===== config.mk =====
export PLATFORM = ihp-sg13g2
export DESIGN_NAME = common_dispatch_buffer2
export DESIGN_NICKNAME = d
export VERILOG_FILES = /design/src/rtl/common_dispatch_buffer2_pkg.sv /design/src/rtl/common_fifo_sync.sv /design/src/rtl/common_dispatch_buffer2.sv
export SDC_FILE = /design/constraint.sdc
export NUM_CORES = 1
export LEC_CHECK = 0
export BUFFER_PORTS_ARGS = -buffer_cell sg13g2_buf_2
export CAP_MARGIN = 10
export CORE_MARGIN = 30
export CORE_UTILIZATION = 62
export CTS_BUF_LIST = sg13g2_buf_8
export DETAILED_ROUTE_END_ITERATION = 10
export PLACE_DENSITY_LB_ADDON = 0.2
export SYNTH_ARGS = -nofsm -noshare
export SYNTH_HDL_FRONTEND = slang
export SYNTH_SLANG_ARGS = --single-unit

===== constraint.sdc =====
create_clock -name clk -period 1.87 [get_ports clk]
set_input_delay 0.374 -clock clk [delete_from_list [all_inputs] [get_ports clk]]
set_output_delay 0.374 -clock clk [all_outputs]
set_load 0.03 [all_outputs]

===== src/rtl/common_dispatch_buffer2_pkg.sv =====
// -----------------------------------------------------------------------------
// common_dispatch_buffer2_pkg
// Shared constants for the two-channel dispatch buffer:
//   DEFAULT_BUFFER_WIDTH / DEFAULT_BUFFER_DEPTH - default payload width and
//   per-channel FIFO depth, NUM_CHANNELS - number of output channels,
//   CH_NEXT0 / CH_NEXT1 - values of prev_i_dest that select next0 / next1.
// -----------------------------------------------------------------------------
package common_dispatch_buffer2_pkg;

    localparam int DEFAULT_BUFFER_WIDTH = 32;
    localparam int DEFAULT_BUFFER_DEPTH = 2;
    localparam int NUM_CHANNELS         = 2;

    localparam logic CH_NEXT0 = 1'b0;
    localparam logic CH_NEXT1 = 1'b1;

endpackage


===== src/rtl/common_fifo_sync.sv =====
// -----------------------------------------------------------------------------
// common_fifo_sync
// Single-clock FIFO with registered storage and an occupancy counter.
// Ports:
//   clk        - clock, rising edge active
//   resetn     - asynchronous active-low reset; clears pointers, count, storage
//   push       - write push_data (ignored while full)
//   push_data  - write payload
//   pop        - drop the head entry (ignored while empty)
//   pop_data   - current head entry
//   full       - count == DEPTH
//   empty      - count == 0
// Parameters: WIDTH payload bits, DEPTH entries (power of two, >= 2).
// -----------------------------------------------------------------------------
module common_fifo_sync #(
    parameter int WIDTH = 32,
    parameter int DEPTH = 2
) (
    input  logic             clk,
    input  logic             resetn,
    input  logic             push,
    input  logic [WIDTH-1:0] push_data,
    input  logic             pop,
    output logic [WIDTH-1:0] pop_data,
    output logic             full,
    output logic             empty
);

    localparam int PTR_W = $clog2(DEPTH);
    localparam int CNT_W = $clog2(DEPTH + 1);

    logic [WIDTH-1:0] mem [DEPTH];
    logic [PTR_W-1:0] wr_ptr;
    logic [PTR_W-1:0] rd_ptr;
    logic [CNT_W-1:0] count;
    logic             do_push;
    logic             do_pop;

    // Requests on a full/empty FIFO are dropped here so callers never corrupt state.
    assign do_push = push && !full;
    assign do_pop  = pop && !empty;

    assign full     = (count == CNT_W'(DEPTH));
    assign empty    = (count == '0);
    assign pop_data = mem[rd_ptr];

    // DEPTH is a power of two, so pointers wrap simply by overflowing.
    always_ff @(posedge clk or negedge resetn) begin
        if (!resetn) begin
            for (int i = 0; i < DEPTH; i++) begin
                mem[i] <= '0;
            end
            wr_ptr <= '0;
            rd_ptr <= '0;
            count  <= '0;
        end else begin
            if (do_push) begin
                mem[wr_ptr] <= push_data;
                wr_ptr      <= wr_ptr + PTR_W'(1);
            end
            if (do_pop) begin
                rd_ptr <= rd_ptr + PTR_W'(1);
            end
            case ({do_push, do_pop})
                2'b10:   count <= count + CNT_W'(1);
                2'b01:   count <= count - CNT_W'(1);
                default: count <= count;
            endcase
        end
    end

endmodule


===== src/rtl/common_dispatch_buffer2.sv =====
// -----------------------------------------------------------------------------
// common_dispatch_buffer2
// Routes an upstream valid/ready stream into one of two output channels, each
// backed by its own FIFO so a stalled channel never blocks the other.
// Ports:
//   clk, resetn                      - clock and asynchronous active-low reset
//   prev_i_data/dest/valid           - upstream payload, target channel, valid
//   prev_o_ready                     - FIFO selected by prev_i_dest is not full
//   next0_o_data/valid, next0_i_ready - channel 0 output handshake
//   next1_o_data/valid, next1_i_ready - channel 1 output handshake
// Configuration macro: COMMON_DISPATCH_BUFFER2_BYPASS_EN
//   When defined, a payload whose channel FIFO is empty and whose consumer is
//   ready is forwarded combinationally in the same cycle without being stored.
//   When undefined, next*_o_* come only from FIFO registers.
// -----------------------------------------------------------------------------
module common_dispatch_buffer2
    import common_dispatch_buffer2_pkg::*;
#(
    parameter int BUFFER_WIDTH = DEFAULT_BUFFER_WIDTH,
    parameter int BUFFER_DEPTH = DEFAULT_BUFFER_DEPTH
) (
    input  logic                    clk,
    input  logic                    resetn,
    input  logic [BUFFER_WIDTH-1:0] prev_i_data,
    input  logic                    prev_i_dest,
    input  logic                    prev_i_valid,
    output logic                    prev_o_ready,
    output logic [BUFFER_WIDTH-1:0] next0_o_data,
    output logic                    next0_o_valid,
    input  logic                    next0_i_ready,
    output logic [BUFFER_WIDTH-1:0] next1_o_data,
    output logic                    next1_o_valid,
    input  logic                    next1_i_ready
);

    logic [BUFFER_WIDTH-1:0] fifo_head [NUM_CHANNELS];
    logic [NUM_CHANNELS-1:0] fifo_full;
    logic [NUM_CHANNELS-1:0] fifo_empty;
    logic [NUM_CHANNELS-1:0] fifo_push;
    logic [NUM_CHANNELS-1:0] fifo_pop;
    logic [NUM_CHANNELS-1:0] next_ready;
    logic [NUM_CHANNELS-1:0] next_valid;
    logic                    accept;

    assign next_ready = {next1_i_ready, next0_i_ready};

    // Ready looks only at the addressed FIFO, so a full channel never stalls
    // traffic to the other one, and downstream ready never feeds back upstream.
    assign prev_o_ready = !fifo_full[prev_i_dest];
    assign accept       = prev_i_valid && prev_o_ready;

`ifdef COMMON_DISPATCH_BUFFER2_BYPASS_EN
    logic bypass_hit;

    assign bypass_hit = accept && fifo_empty[prev_i_dest] && next_ready[prev_i_dest];
`endif

    // Output side is the FIFO head; with bypass enabled an empty channel whose
    // consumer is ready takes the live input instead and nothing is stored.
    // A pop request on an empty FIFO (bypass case) is ignored by the FIFO.
    always_comb begin
        next_valid   = ~fifo_empty;
        next0_o_data = fifo_head[CH_NEXT0];
        next1_o_data = fifo_head[CH_NEXT1];
        fifo_push    = '0;
`ifdef COMMON_DISPATCH_BUFFER2_BYPASS_EN
        if (bypass_hit) begin
            next_valid[prev_i_dest] = 1'b1;
            if (prev_i_dest == CH_NEXT0) begin
                next0_o_data = prev_i_data;
            end else begin
                next1_o_data = prev_i_data;
            end
        end else begin
            fifo_push[prev_i_dest] = accept;
        end
`else
        fifo_push[prev_i_dest] = accept;
`endif
        fifo_pop = next_valid & next_ready;
    end

    assign next0_o_valid = next_valid[CH_NEXT0];
    assign next1_o_valid = next_valid[CH_NEXT1];

    common_fifo_sync #(
        .WIDTH (BUFFER_WIDTH),
        .DEPTH (BUFFER_DEPTH)
    ) u_fifo_next0 (
        .clk       (clk),
        .resetn    (resetn),
        .push      (fifo_push[CH_NEXT0]),
        .push_data (prev_i_data),
        .pop       (fifo_pop[CH_NEXT0]),
        .pop_data  (fifo_head[CH_NEXT0]),
        .full      (fifo_full[CH_NEXT0]),
        .empty     (fifo_empty[CH_NEXT0])
    );

    common_fifo_sync #(
        .WIDTH (BUFFER_WIDTH),
        .DEPTH (BUFFER_DEPTH)
    ) u_fifo_next1 (
        .clk       (clk),
        .resetn    (resetn),
        .push      (fifo_push[CH_NEXT1]),
        .push_data (prev_i_data),
        .pop       (fifo_pop[CH_NEXT1]),
        .pop_data  (fifo_head[CH_NEXT1]),
        .full      (fifo_full[CH_NEXT1]),
        .empty     (fifo_empty[CH_NEXT1])
    );

endmodule


==> results of run 1 <==
## synth_stat cells, drive strengths merged
cell,instances,area (µm²)
mux2,195,3540
dfrbpq,136,6660
buf,25,688
o21ai,8,72.6
nor2b,6,65.3
nand2b,5,56.2
nand2,4,32.7
a21oi,3,27.2
and2,3,27.2
inv,2,10.9
nor3,2,32.7
or2,2,20.0
xnor2,2,29.0
a21o,1,12.7
nand3,1,9.07
nand3b,1,12.7
nor2,1,7.26
## critical path: cells and delay by family, from the launching register on
kind / cells / cell delay [ns]
buffers and inverters: 3 / 0.53
muxes: 1 / 0.19
DFF: 1 / 0.28
## cells by family after synthesis
| family | after synthesis | share of synthesized area (%) |
|---|---|---|
| mux | 195 | 31.3 |
| simple gates | 25 | 2.33 |
| buf+inv | 27 | 6.18 |
| xor+xnor | 2 | 0.257 |
| flops | 136 | 58.9 |
| compound gates | 12 | 0.995 |
## cell type report
| cell class | instances | area [µm²] | area share [%] |
|---|---|---|---|
| sequential | 136 | 6660 | 50.4 |
| multi-input combinational | 234 | 3950 | 29.8 |
| timing repair buffer | 158 | 1410 | 10.6 |
| clock buffer | 49 | 1160 | 8.74 |
| clock inverter | 8 | 43.5 | 0.329 |
| inverter | 2 | 10.9 | 0.0823 |
## sequential cells by signal, summed over array words and instances (netlist names)
register             cells
u_fifo_next1.wr_ptr      1
u_fifo_next0.count       2
u_fifo_next0.mem        64
u_fifo_next1.count       2
u_fifo_next0.rd_ptr      1
u_fifo_next1.mem        64
u_fifo_next1.rd_ptr      1
u_fifo_next0.wr_ptr      1
## where the power goes
part | internal (µW) | switching (µW)
Clock | 1930 | 944
Combinational | 1980 | 1990
Sequential | 5770 | 508
## worst min path at each step
stage	endpoint	startpoint	slack, ns
after floorplan	u_fifo_next0.wr_ptr	u_fifo_next0.wr_ptr	0.30
after global placement	u_fifo_next1.mem[54]	u_fifo_next1.mem[54]	0.31
after detailed placement	u_fifo_next0.mem[46]	u_fifo_next0.mem[46]	0.31
after global routing	u_fifo_next0.count[1]	next0_i_ready	0.24
final	u_fifo_next0.count[1]	next0_i_ready	0.26
after CTS	u_fifo_next0.count[1]	next0_i_ready	0.24
## per-stage QoR
step / util (%) / std cells / hold WS [ns] / cell area [µm²] / power, µW
floorplan: - / 397 / 0.298 / 11300 / 9030
global placement: 67.6 / 530 / 0.308 / 12000 / 10200
detailed placement: 67.6 / 530 / 0.309 / 12000 / 10300
CTS: 74.4 / 587 / 0.241 / 13200 / 13200
global route: 74.4 / 587 / 0.240 / 13200 / 13700
finish: 74.4 / 587 / 0.256 / 13200 / 13100
## layer usage
metal	track usage, %	vias up
Metal1	-	1907
Metal2	18.3	1757
Metal5	0	-
Metal4	0	0
Metal3	11.5	18
==> results.md, run 1 <==
Timing:
- For the finished layout, the period the worst path requires is 1.67 ns.
- The transition at the pin with the smallest max-transition slack is 0.445 ns.
- The worst-case headroom to the max-slew limit is 82.2%.
- The maximum achievable frequency is 0.598 GHz.
- The worst-case setup margin in the final layout is 0.197 ns.
- The number of max-fanout violations in the final report is 1.
- Setup repair after global routing left no endpoint under its margin.
- For the final routed database, the setup TNS stands at 0 ns.
- The final-report setup violation count is 0.
- The final-report hold violation count is 0.
- The worst clock skew is 0.00674 ns.
- The final number of max-transition violations is 0.
- In the finished design, the share of the clock period the worst path needs comes to 89.5%.

Clock network:
- The setup fix buffers added after clock tree synthesis is 0.
- TritonCTS built the clock tree.
- Buffers inserted during clock tree synthesis total 49.
- The root cell of the clock tree is sg13g2_buf_8.
- The clock transition at the registers of the reported paths is 0.02 ns.
- The cts-stage hold buffer count is 0.
- The H-tree generated during clock tree synthesis spans 5 levels.
- The post-cts resize count is 0.
- The clock network latency to the later pin of the worst-skew pair is 0.30 ns.
- The clock passes through at most 3 buffers.
- The TritonCTS sink count is 136.

Global route:
- The first global-routing pass estimated 31900 µm of wire.
- The number of antenna violations at the first check in global routing is 0.
- The global-route congestion overflow total is 0.
- The via count of the first global-routing pass is 4318.
- In the global route stage, overall resource usage came out at 7.27%.
- The pin count of the biggest net entering global routing is 17.

Worst setup path:
- The critical path ends at next0_o_data[13].
- The worst register-to-register path begins at u_fifo_next0.count[0].
- The endpoint kind of the worst setup timing path is a primary output.
- The critical path goes through buf_1 -> buf_2 -> mux2_1 -> buf_2.
- The cell that appears most often on the critical path is sg13g2_buf_2.
- Among all stages on the critical path, the largest delay is contributed by sg13g2_dfrbpq_1.
- The largest fanout on the critical path is 8.
- Across all register-to-register paths, the minimum setup slack is 0.55 ns.
- For the worst flop-to-flop path, the logic depth is 4.
- The worst setup path is launched from a register.
- Data arrives at the worst endpoint at 1.30 ns.
- The worst register-to-register path ends at u_fifo_next0.mem[20].
- The critical path required time is 1.50 ns.
- The critical path is of the register to primary output type.
- The worst setup path startpoint is u_fifo_next0.rd_ptr.
- The biggest cell delay along the critical path is 0.28 ns.

Floorplan:
- In this run the standard cell core region covers 0.0178 mm².
- The effective utilization at floorplan is 63.6%.
- The design received a total of 0 well taps at floorplan.
- The floorplan step defined a die boundary enclosing 0.0380 mm².
- 105 I/O pins were placed.
- The die is 195 µm wide.
- The floorplan step set the die height to 195 µm.
- The floorplan has 35 rows.

Synthesis:
- The sequential fraction of the synthesis area is 58.9%.
- The average size of a mapped cell is 28.5 µm².
- Synthesis inferred 136 register bits.
- The synthesis warning total is 1.
- After synthesis the cells add up to 0.0113 mm².
- The synthesized instance count is 397.
- The number of nets handed over by synthesis was 435.
- The number of different library cells used by synthesis comes to 25.

Route:
- The first routing iteration left 170 violations.
- The total via count after detailed routing is 3682.
- Dividing the detail-routed wire length by the instance count gives 35.1 µm.
- In the detailed route, the total length drawn on Metal3 is 9240 µm.
- The highest layer used for signal routing is Metal4.
- The wire length on Metal2 is 11200 µm.
- Detailed routing placed a total of 119 µm of wire on Metal4.
- The post-detailed-route count of antenna-violating nets is 0.
- The detailed-router iteration count before antenna repair is 4.
- The residual DRC count is 0.
- Wires add up to 20600 µm.
- Using the TritonRoute via totals, the vias-per-cell ratio works out to 6.27.

Final layout:
- The post-route netlist has 30.8% of its cells at a drive strength greater than 1.
- The top cell types in the final layout, fill and taps aside, are 193 x sg13g2_mux2_1, 136 x sg13g2_dfrbpq_1, 117 x sg13g2_buf_2.
- The most common library cell in the layout ignoring fill and taps is sg13g2_mux2_1.
- The final net count is 619.
- The post-synthesis to final-layout area growth is 17.0%.
- The number of fillers in the final layout is 680.
- The number of antenna cells inserted is 0.

Power:
- Summed over all cells, the static leakage comes to 0.405 µW.
- In this run the power density over the cells is 992 mW/mm².
- The worst-case IR drop observed on VDD is 11.3 mV.

Placement:
- The quantity of I/O buffers inserted on ports is 104.
- The weighted congestion reported at the end of routability-driven placement is 0.527.
- The half-perimeter wire length after placement is 15400 µm.
- The placement-stage worst setup slack is 0.332 ns.

Status:
- The checks that failed: fanout limit.
- The run finished, with violations left.

Job:
- The tool flagged a number of max-cap violations equal to 0.

Min path:
- The worst hold path class is primary input to register.
- The cell depth of the worst hold path is 2.
Power figures use the tool's default switching activity.
==> run 2, diff against run 1 <==
- CTS_CLUSTER_SIZE: unset -> 5
- SYNTH_HIERARCHICAL: unset -> 1
==> results.md, run 2 <==
Status:
- The run finished, with violations left.
- The final reports fail on fanout limit.

Timing:
- The final-report hold violation count is 0 (unchanged).
- The worst-case headroom to the max-slew limit came to 86.3% (+4.1 points).
- The sum of negative setup slack was 0 ns (unchanged).
- The maximum achievable frequency came to 0.620 GHz (+3.7%).
- The number of max-fanout violations in the final report is 1 (unchanged).
- The worst-case setup margin in the final layout came to 0.257 ns (+0.0600 ns).
- The part of the cycle the worst path needs is 86.3% (-3.2 points).
- The hold slack is 0.294 ns (+0.0373 ns).
- The worst clock skew is 0.0105 ns (+0.00378 ns).
- The shortest clock period the worst path allows after layout is 1.61 ns (-0.0600 ns).
- Setup repair after global routing left no endpoint under its margin.
- The final-report setup violation count is 0 (unchanged).
- The final number of max-transition violations is 0 (unchanged).
- The transition at the pin with the smallest max-transition slack is 0.343 ns (-0.102 ns).

Floorplan:
- The floorplan die area came to 0.0373 mm² (-2.0%).
- The well-tap cell count is 0 (unchanged).
- The site row count is 35 (unchanged).
- The die extent in x is 193 µm (-1.0%).
- The floorplan die height is 193 µm (-1.0%).
- The placeable core region came to 0.0175 mm² (-1.4%).
- The effective utilization at floorplan is 62.7% (-0.93 points).
- The I/O pin count is 105 (unchanged).

Min path:
- The worst hold path belongs to the class primary input to register.
- The cell depth of the worst hold path is 2 (unchanged).
- The end point of the worst hold path is u_fifo_next0/mem[50].
- The worst min-delay path startpoint is prev_i_data[18].

Power:
- The combinational power share came to 31.6% (+1.3 points).
- The clock power share came to 21.0% (-0.9 points).
- The leakage dissipation is 0.385 µW (-5.0%).
- The internal power is 10000 µW (+3.6%).
- The peak supply drop was 6.23 mV (-45%).
- The power spent charging and discharging nets came to 3620 µW (+5.3%).
- The total power divided by cell area was 1030 mW/mm² (+3.9%).
- The proportion of power drawn by flip-flops and latches is 47.4% (-0.5 points).
- The switching portion of total power came to 26.5% (+0.33 points).

Final layout:
- The most common library cell in the layout ignoring fill and taps is sg13g2_mux2_1.
- The final design area excluding fillers came to 0.0132 mm² (+0.15%).
- The number of antenna cells inserted is 0 (unchanged).
- The largest registers in the layout are u_fifo_next0/mem x64, u_fifo_next1/mem x64.
- Relative to the synthesized area, the layout overhead comes to 20.6%.
- The final net count is 627 (+1.3%).
- The library cells used most frequently in the layout, excluding fill and tap cells, are 186 x sg13g2_mux2_1, 136 x sg13g2_dfrbpq_1, 125 x sg13g2_buf_2.
- The share of post-route cells with drive strength above 1 is 32.1% (+1.3 points).
- The non-filler instance count after layout is 595 (+1.4%).

Global route:
- The global-route congestion overflow total was 0 (unchanged).
- The pin count of the biggest net entering global routing is 17 (unchanged).
- The overall fraction of global-route tracks in use is 7.34% (+0.069 points).
- The number of antenna violations at the first check in global routing came to 0 (unchanged).
- The global-route wire length before repair came to 30800 µm (-3.3%).
- The via count of the first global-routing pass was 4279 (-0.90%).

Worst setup path:
- The biggest cell delay along the critical path is 0.31 ns (+0.03 ns).
- In this run the critical register-to-register path is launched from u_fifo_next1/count[1].
- The most used cell along the critical path is sg13g2_buf_2.
- The critical path goes through buf_2 -> buf_2 -> mux2_1 -> buf_2.
- The cell depth of the worst flop-to-flop path was 7 (+3).
- The startpoint type of the worst setup path is a register.
- In this run the critical register-to-register path is captured at u_fifo_next1/mem[6].
- The class of the most critical setup path is register to primary output.
- The endpoint arrival time on the critical path came to 1.24 ns (-0.06 ns).
- The critical path required time is 1.50 ns (about the same).
- The slowest stage of the critical path is the sg13g2_dfrbpq_1 cell.
- The register-to-register setup slack is 0.34 ns (-0.21 ns).
- The largest fanout on the critical path is 8 (unchanged).
- The count of buffering cells on the critical path with inverters included came to 3 (unchanged).
- The endpoint kind of the worst setup timing path is a primary output.
- Grouping stages by cell kind, the critical path spends the most delay in buffers and inverters.

Clock network:
- The clock transition at the registers of the reported paths came to 0.03 ns (about the same).
- The TritonCTS clock tree is done.
- The tree is rooted in a sg13g2_buf_8.
- The setup fix buffers added after clock tree synthesis was 0 (unchanged).
- The cts-stage hold buffer count was 0 (unchanged).
- The post-cts resize count is 0 (unchanged).
- The H-tree depth is 5 (unchanged).
- The clock network latency to the later pin of the worst-skew pair came to 0.30 ns (about the same).
- The CTS buffer count was 49 (unchanged).
- The TritonCTS sink count is 136 (unchanged).
- The worst-case clock buffer depth is 3 (unchanged).

Synthesis:
- The cell taking the most area after synthesis is sg13g2_dfrbpq_1.
- The post-synth net total is 436 (+0.23%).
- In the synthesized netlist the dominant register cell turns out to be sg13g2_dfrbpq_1.
- The synthesized instance count is 398 (+0.25%).
- The synthesis warning total is 5 (+4).
- The sequential fraction of the synthesis area is 60.7% (+1.7 points).
- The summed instance area of the synthesized netlist was 0.0110 mm² (-2.9%).
- The number of distinct library cells after synthesis is 20 (-20%).
- The fraction of post-synthesis cell area in the top cell type by area is 60.7% (+1.7 points).
- The most repeated cell in the gate-level netlist after synthesis is sg13g2_mux2_1.
- The average size of a mapped cell is 27.6 µm² (-3.1%).
- Counting instances in the post-synthesis netlist gives the leading cell types as 186 x sg13g2_mux2_1, 136 x sg13g2_dfrbpq_1, 12 x sg13g2_buf_8, 8 x sg13g2_buf_1, 8 x sg13g2_o21ai_1.
- The number of synthesized register bits came to 136 (unchanged).
- Yosys attributes the largest share of cell area to sg13g2_dfrbpq_1 61%, sg13g2_mux2_1 31%, sg13g2_buf_8 2.6%.

Route:
- The total detailed-routing wirelength is 20100 µm (-2.6%).
- The total via count after detailed routing is 3660 (-0.60%).
- The post-detailed-route count of antenna-violating nets is 0 (unchanged).
- The detailed-router iteration count before antenna repair is 4 (unchanged).
- The mean number of vias per cell was 6.15 (-1.9%).
- The final routed wire length divided by cell count is 33.7 µm (-3.9%).
- The number of DRC markers in iteration 0 came to 161 (-5.3%).
- The residual DRC count is 0 (unchanged).

Placement:
- The quantity of I/O buffers inserted on ports is 104 (unchanged).
- The cell count after placement came to 538 (+1.5%).
- The placement-stage worst setup slack is 0.219 ns (-0.113 ns).
- The placement-stage cell area is 0.0120 mm² (+0.17%).
- The weighted congestion reported at the end of routability-driven placement is 0.528 (+0.13%).
- The half-perimeter wire length after placement is 15300 µm (-0.73%).

Job:
- The max-cap check violation count is 0 (unchanged).
==> run 2: cell count changes after synthesis, sizes merged, moves of 2 or more <==
cell / before / now
nor3: 2 / 6
a21oi: 3 / 7
mux2: 195 / 192
nand2: 4 / 0
or2: 2 / 0
buf: 25 / 20
inv: 2 / 8
nor2: 1 / 4
==> run 2: power by group through the flow <==
stage / clock network (µW) / registers [µW] / logic (µW)
6_report: 2870 / 6460 / 4310
5_1_grt: 3020 / 6570 / 4640
4_1_cts: 2880 / 6470 / 4410
3_5_place_dp: 0 / 6490 / 4390
3_3_place_gp: 0 / 6440 / 4320
2_1_floorplan: 0 / 6270 / 3150
==> run 2: layer usage <==
layer	wire (µm)	GRT usage (%)	share of wire [%]
Metal3	8940	12.0	45
Metal4	134	0	0.67
Metal5	0	0	0
Metal2	11000	18.0	55
==> run 2: cell families after synthesis <==
logic type | Yosys count | share of synthesized area (%)
and+or+nand+nor | 25 | 2.40
muxes | 192 | 31.8
buffers and inverters | 28 | 3.57
DFF | 136 | 60.7
AOI/OAI and AO/OA | 15 | 1.29
xor gates and xnor gates | 2 | 0.264
==> run 2: metrics by stage <==
stage	total power, µW	util (%)
after global routing	14200	75.6
after detailed placement	10900	68.7
final	13600	75.6
after global placement	10800	68.7
after CTS	13800	75.6
after floorplan	9430	-
==> run 2: worst max path at each step <==
stage	start	endpoint	slack, ns	cells past startpoint
after floorplan	prev_i_valid	u_fifo_next0/mem[34]	0.47	6
after global placement	prev_i_dest	u_fifo_next1/mem[9]	0.25	8
after detailed placement	prev_i_dest	u_fifo_next0/mem[56]	0.22	6
after CTS	u_fifo_next0/rd_ptr	next0_o_data[9]	0.23	4
after global routing	u_fifo_next1/rd_ptr	next1_o_data[21]	0.16	3
final	u_fifo_next0/rd_ptr	next0_o_data[10]	0.26	4
==> run 2: layout make-up <==
cell class	count	area, µm²
sequential	136	6660
fill	668	4280
multi-input combinational	234	3930
timing repair buffer	160	1400
clock buffer	49	1160
inverter	8	50.8
clock inverter	8	43.5
==> run 3, diff against run 2 <==
==> constraint.sdc (replaced) <==
create_clock -name clk -period 1.87 [get_ports clk]
set_input_delay 0.0935 -clock clk [delete_from_list [all_inputs] [get_ports clk]]
set_output_delay 0.0935 -clock clk [all_outputs]
set_load 0.03 [all_outputs]
==> results.md, run 3 (synthesis gave the netlist of run 2 again) <==
Global route:
- The via count of the first global-routing pass is 4171 (-2.5%).
- The global-route wire length before repair is 30200 µm (-1.9%).
- The global-route congestion overflow total is 0 (unchanged).
- The number of antenna violations at the first check in global routing is 0 (unchanged).
- The pin count of the biggest net entering global routing is 17 (unchanged).
- The overall fraction of global-route tracks in use came to 7.20% (-0.13 points).

Placement:
- The quantity of I/O buffers inserted on ports was 104 (unchanged).
- The placement-stage cell area was 0.0121 mm² (+0.66%).
- The placement-stage worst setup slack is 0.262 ns (+0.0424 ns).
- The cell count after placement was 540 (+0.37%).
- The half-perimeter wire length after placement was 15100 µm (-1.2%).
- The weighted congestion reported at the end of routability-driven placement came to 0.523 (-0.99%).

Final layout:
- The area taken by multi-input logic gates is 0.00393 mm² (unchanged).
- The final design area excluding fillers is 0.0133 mm² (+0.73%).
- The number of fillers in the final layout is 636 (-4.8%).
- The post-synthesis to final-layout area growth is 21.5%.
- The register area came to 0.00666 mm² (unchanged).
- The final net count is 630 (+0.48%).
- The share of post-route cells with drive strength above 1 is 30.8% (-1.3 points).
- The utilization after layout came to 76.1% (+0.55 points).
- The non-filler instance count after layout is 598 (+0.50%).
- The number of antenna cells inserted is 0 (unchanged).
- The most common library cell in the layout ignoring fill and taps is sg13g2_mux2_1.
- The library cells used most frequently in the layout, excluding fill and tap cells, are 186 x sg13g2_mux2_1, 136 x sg13g2_dfrbpq_1, 112 x sg13g2_buf_2.
- In the final layout, the registers with the most flip-flops are u_fifo_next0/mem x64, u_fifo_next1/mem x64.

Timing:
- The shortest clock period the worst path allows after layout is 1.64 ns (+0.0229 ns).
- The final number of max-transition violations is 0 (unchanged).
- The worst-case setup margin in the final layout came to 0.234 ns (-0.0229 ns).
- The worst-case headroom to the max-slew limit is 84.0% (-2.3 points).
- The part of the cycle the worst path needs is 87.5% (+1.2 points).
- The sum of negative setup slack is 0 ns (unchanged).
- The maximum achievable frequency came to 0.611 GHz (-1.4%).
- Setup repair after global routing left no endpoint under its margin.
- The final-report setup violation count is 0 (unchanged).
- The transition at the pin with the smallest max-transition slack is 0.402 ns (+0.0587 ns).
- The worst clock skew is 0.00570 ns (-0.00483 ns).
- The number of max-fanout violations in the final report came to 1 (unchanged).
- The final-report hold violation count came to 0 (unchanged).

Status:
- The final reports fail on fanout limit.
- The run finished, with violations left.

Route:
- The total via count after detailed routing is 3669 (+0.25%).
- The detailed-router iteration count before antenna repair is 4 (unchanged).
- The wire length on Metal2 is 11000 µm (+0.26%).
- The Metal4 layer wire length in the routed design was 125 µm (-6.7%).
- The number of DRC markers in iteration 0 was 92 (-43%).
- The residual DRC count is 0 (unchanged).
- The mean number of vias per cell is 6.14 (-0.26%).
- The final routed wire length divided by cell count came to 33.3 µm (-1.4%).
- The routed length on Metal3 was 8750 µm (-2.2%).
- The total detailed-routing wirelength is 19900 µm (-0.88%).
- The post-detailed-route count of antenna-violating nets is 0 (unchanged).

Power:
- The internal power is 10000 µW (+0.18%).
- The leakage dissipation is 0.386 µW (+0.21%).
- The peak supply drop is 11.9 mV (+90%).
- The proportion of power drawn by flip-flops and latches is 47.2% (-0.2 points).
- The power spent charging and discharging nets was 3620 µW (about the same).
- The switching portion of total power was 26.5% (about the same).
- The clock power share is 20.9% (about the same).
- The total power divided by cell area was 1020 mW/mm² (-0.56%).
- The combinational power share is 31.9% (+0.3 points).

Clock network:
- The clock transition at the registers of the reported paths came to 0.03 ns (about the same).
- The worst-case clock buffer depth was 3 (unchanged).
- The CTS buffer count is 49 (unchanged).
- TritonCTS built the clock tree.
- The root cell of the clock tree is sg13g2_buf_8.
- The TritonCTS sink count is 136 (unchanged).
- The clock network latency to the later pin of the worst-skew pair was 0.30 ns (about the same).
- The H-tree depth is 5 (unchanged).
- The post-cts resize count is 0 (unchanged).

Worst setup path:
- The biggest cell delay along the critical path was 0.25 ns (-0.06 ns).
- The largest fanout on the critical path came to 8 (unchanged).
- The class of the most critical setup path is register to register.
- The worst setup path is launched from a register.
- The critical path required time is 2.04 ns (+0.54 ns).
- The master of the slowest instance on the critical path is sg13g2_dfrbpq_1.
- The critical path goes through nor2b_2 -> nor3_1 -> inv_1 -> nor3_2 -> buf_2 -> buf_8 -> mux2_1.
- The endpoint arrival time on the critical path is 1.81 ns (+0.57 ns).
- Grouping stages by cell kind, the critical path spends the most delay in simple AND/OR/NAND/NOR gates.
- The endpoint kind of the worst setup timing path is a register.
- The count of buffering cells on the critical path with inverters included is 3 (unchanged).

Floorplan:
- The effective utilization at floorplan is 62.7% (unchanged).
- The site row count was 35 (unchanged).
- The well-tap cell count is 0 (unchanged).
- The placeable core region is 0.0175 mm² (unchanged).
- The I/O pin count is 105 (unchanged).
- The die extent in x is 193 µm (unchanged).
- The floorplan die height is 193 µm (unchanged).
- The floorplan die area came to 0.0373 mm² (unchanged).

Min path:
- The worst hold path class is primary input to register.

Job:
- The max-cap check violation count was 0 (unchanged).
## run 3: changes by cell type in the layout (fill, tap and decap cells not counted), sizes merged
cell and change:
dlygate4sd3 +1, buf +2
## run 3: timing repair
action                                 4_1_cts  5_1_grt
hold buffers                                 1        0
setup buffers                                0        0
setup endpoints to repair                    0        0
endpoints found under the hold margin        1        0
## run 3: area by class of cell
cell class	count	share of cell area, %
Sequential cell	136	49.9
Multi-Input combinational cell	234	29.4
Clock buffer	49	8.66
Inverter	8	0.381
Timing Repair Buffer	163	11.2
Clock inverter	8	0.326
## run 3: power by group through the flow
stage               clock (µW)  combinational (µW)  sequential, µW
CTS                       2870                4450            6470
global placement             0                4350            6430
global route              2990                4660            6570
detailed placement           0                4410            6480
floorplan                    0                3150            6270
finish                    2860                4350            6450
## run 3: worst register-to-register path, delay by kind of cell, from the launching register on
family | cells | stage delay [ns]
flip-flops | 1 | 0.25
multiplexers | 1 | 0.17
buffers and inverters | 3 | 0.50
AND/OR/NAND/NOR | 3 | 0.59
## run 3: worst paths after layout
| path | from | end | slack [ns] | cells after the start |
|---|---|---|---|---|
| min in group asynchronous | resetn | u_fifo_next0/mem[6] | 0.05 | 1 |
| setup reg to reg | u_fifo_next0/count[0] | u_fifo_next0/mem[45] | 0.23 | 7 |
| hold / removal | prev_i_data[8] | u_fifo_next0/mem[8] | 0.02 | 2 |
| hold reg to reg | u_fifo_next0/mem[5] | u_fifo_next0/mem[5] | 0.31 | 1 |
| max in group asynchronous | resetn | u_fifo_next1/mem[8] | 1.18 | 4 |
| setup / recovery | u_fifo_next0/count[0] | u_fifo_next0/mem[45] | 0.23 | 7 |
## run 3: per-layer routing
| layer | global-route usage (%) | up-vias | share of wire, % |
|---|---|---|---|
| Metal4 | 0 | 0 | 0.63 |
| Metal1 | - | 1928 | - |
| Metal5 | 0 | - | 0 |
| Metal2 | 18.2 | 1717 | 55 |
| Metal3 | 11.4 | 24 | 44 |
## run 3: per-stage QoR
step	power, µW	hold WS (ns)
2_1_floorplan	9430	0.191
3_3_place_gp	10800	0.308
3_5_place_dp	10900	0.309
4_1_cts	13800	0.00302
5_1_grt	14200	0.00356
6_report	13700	0.0158
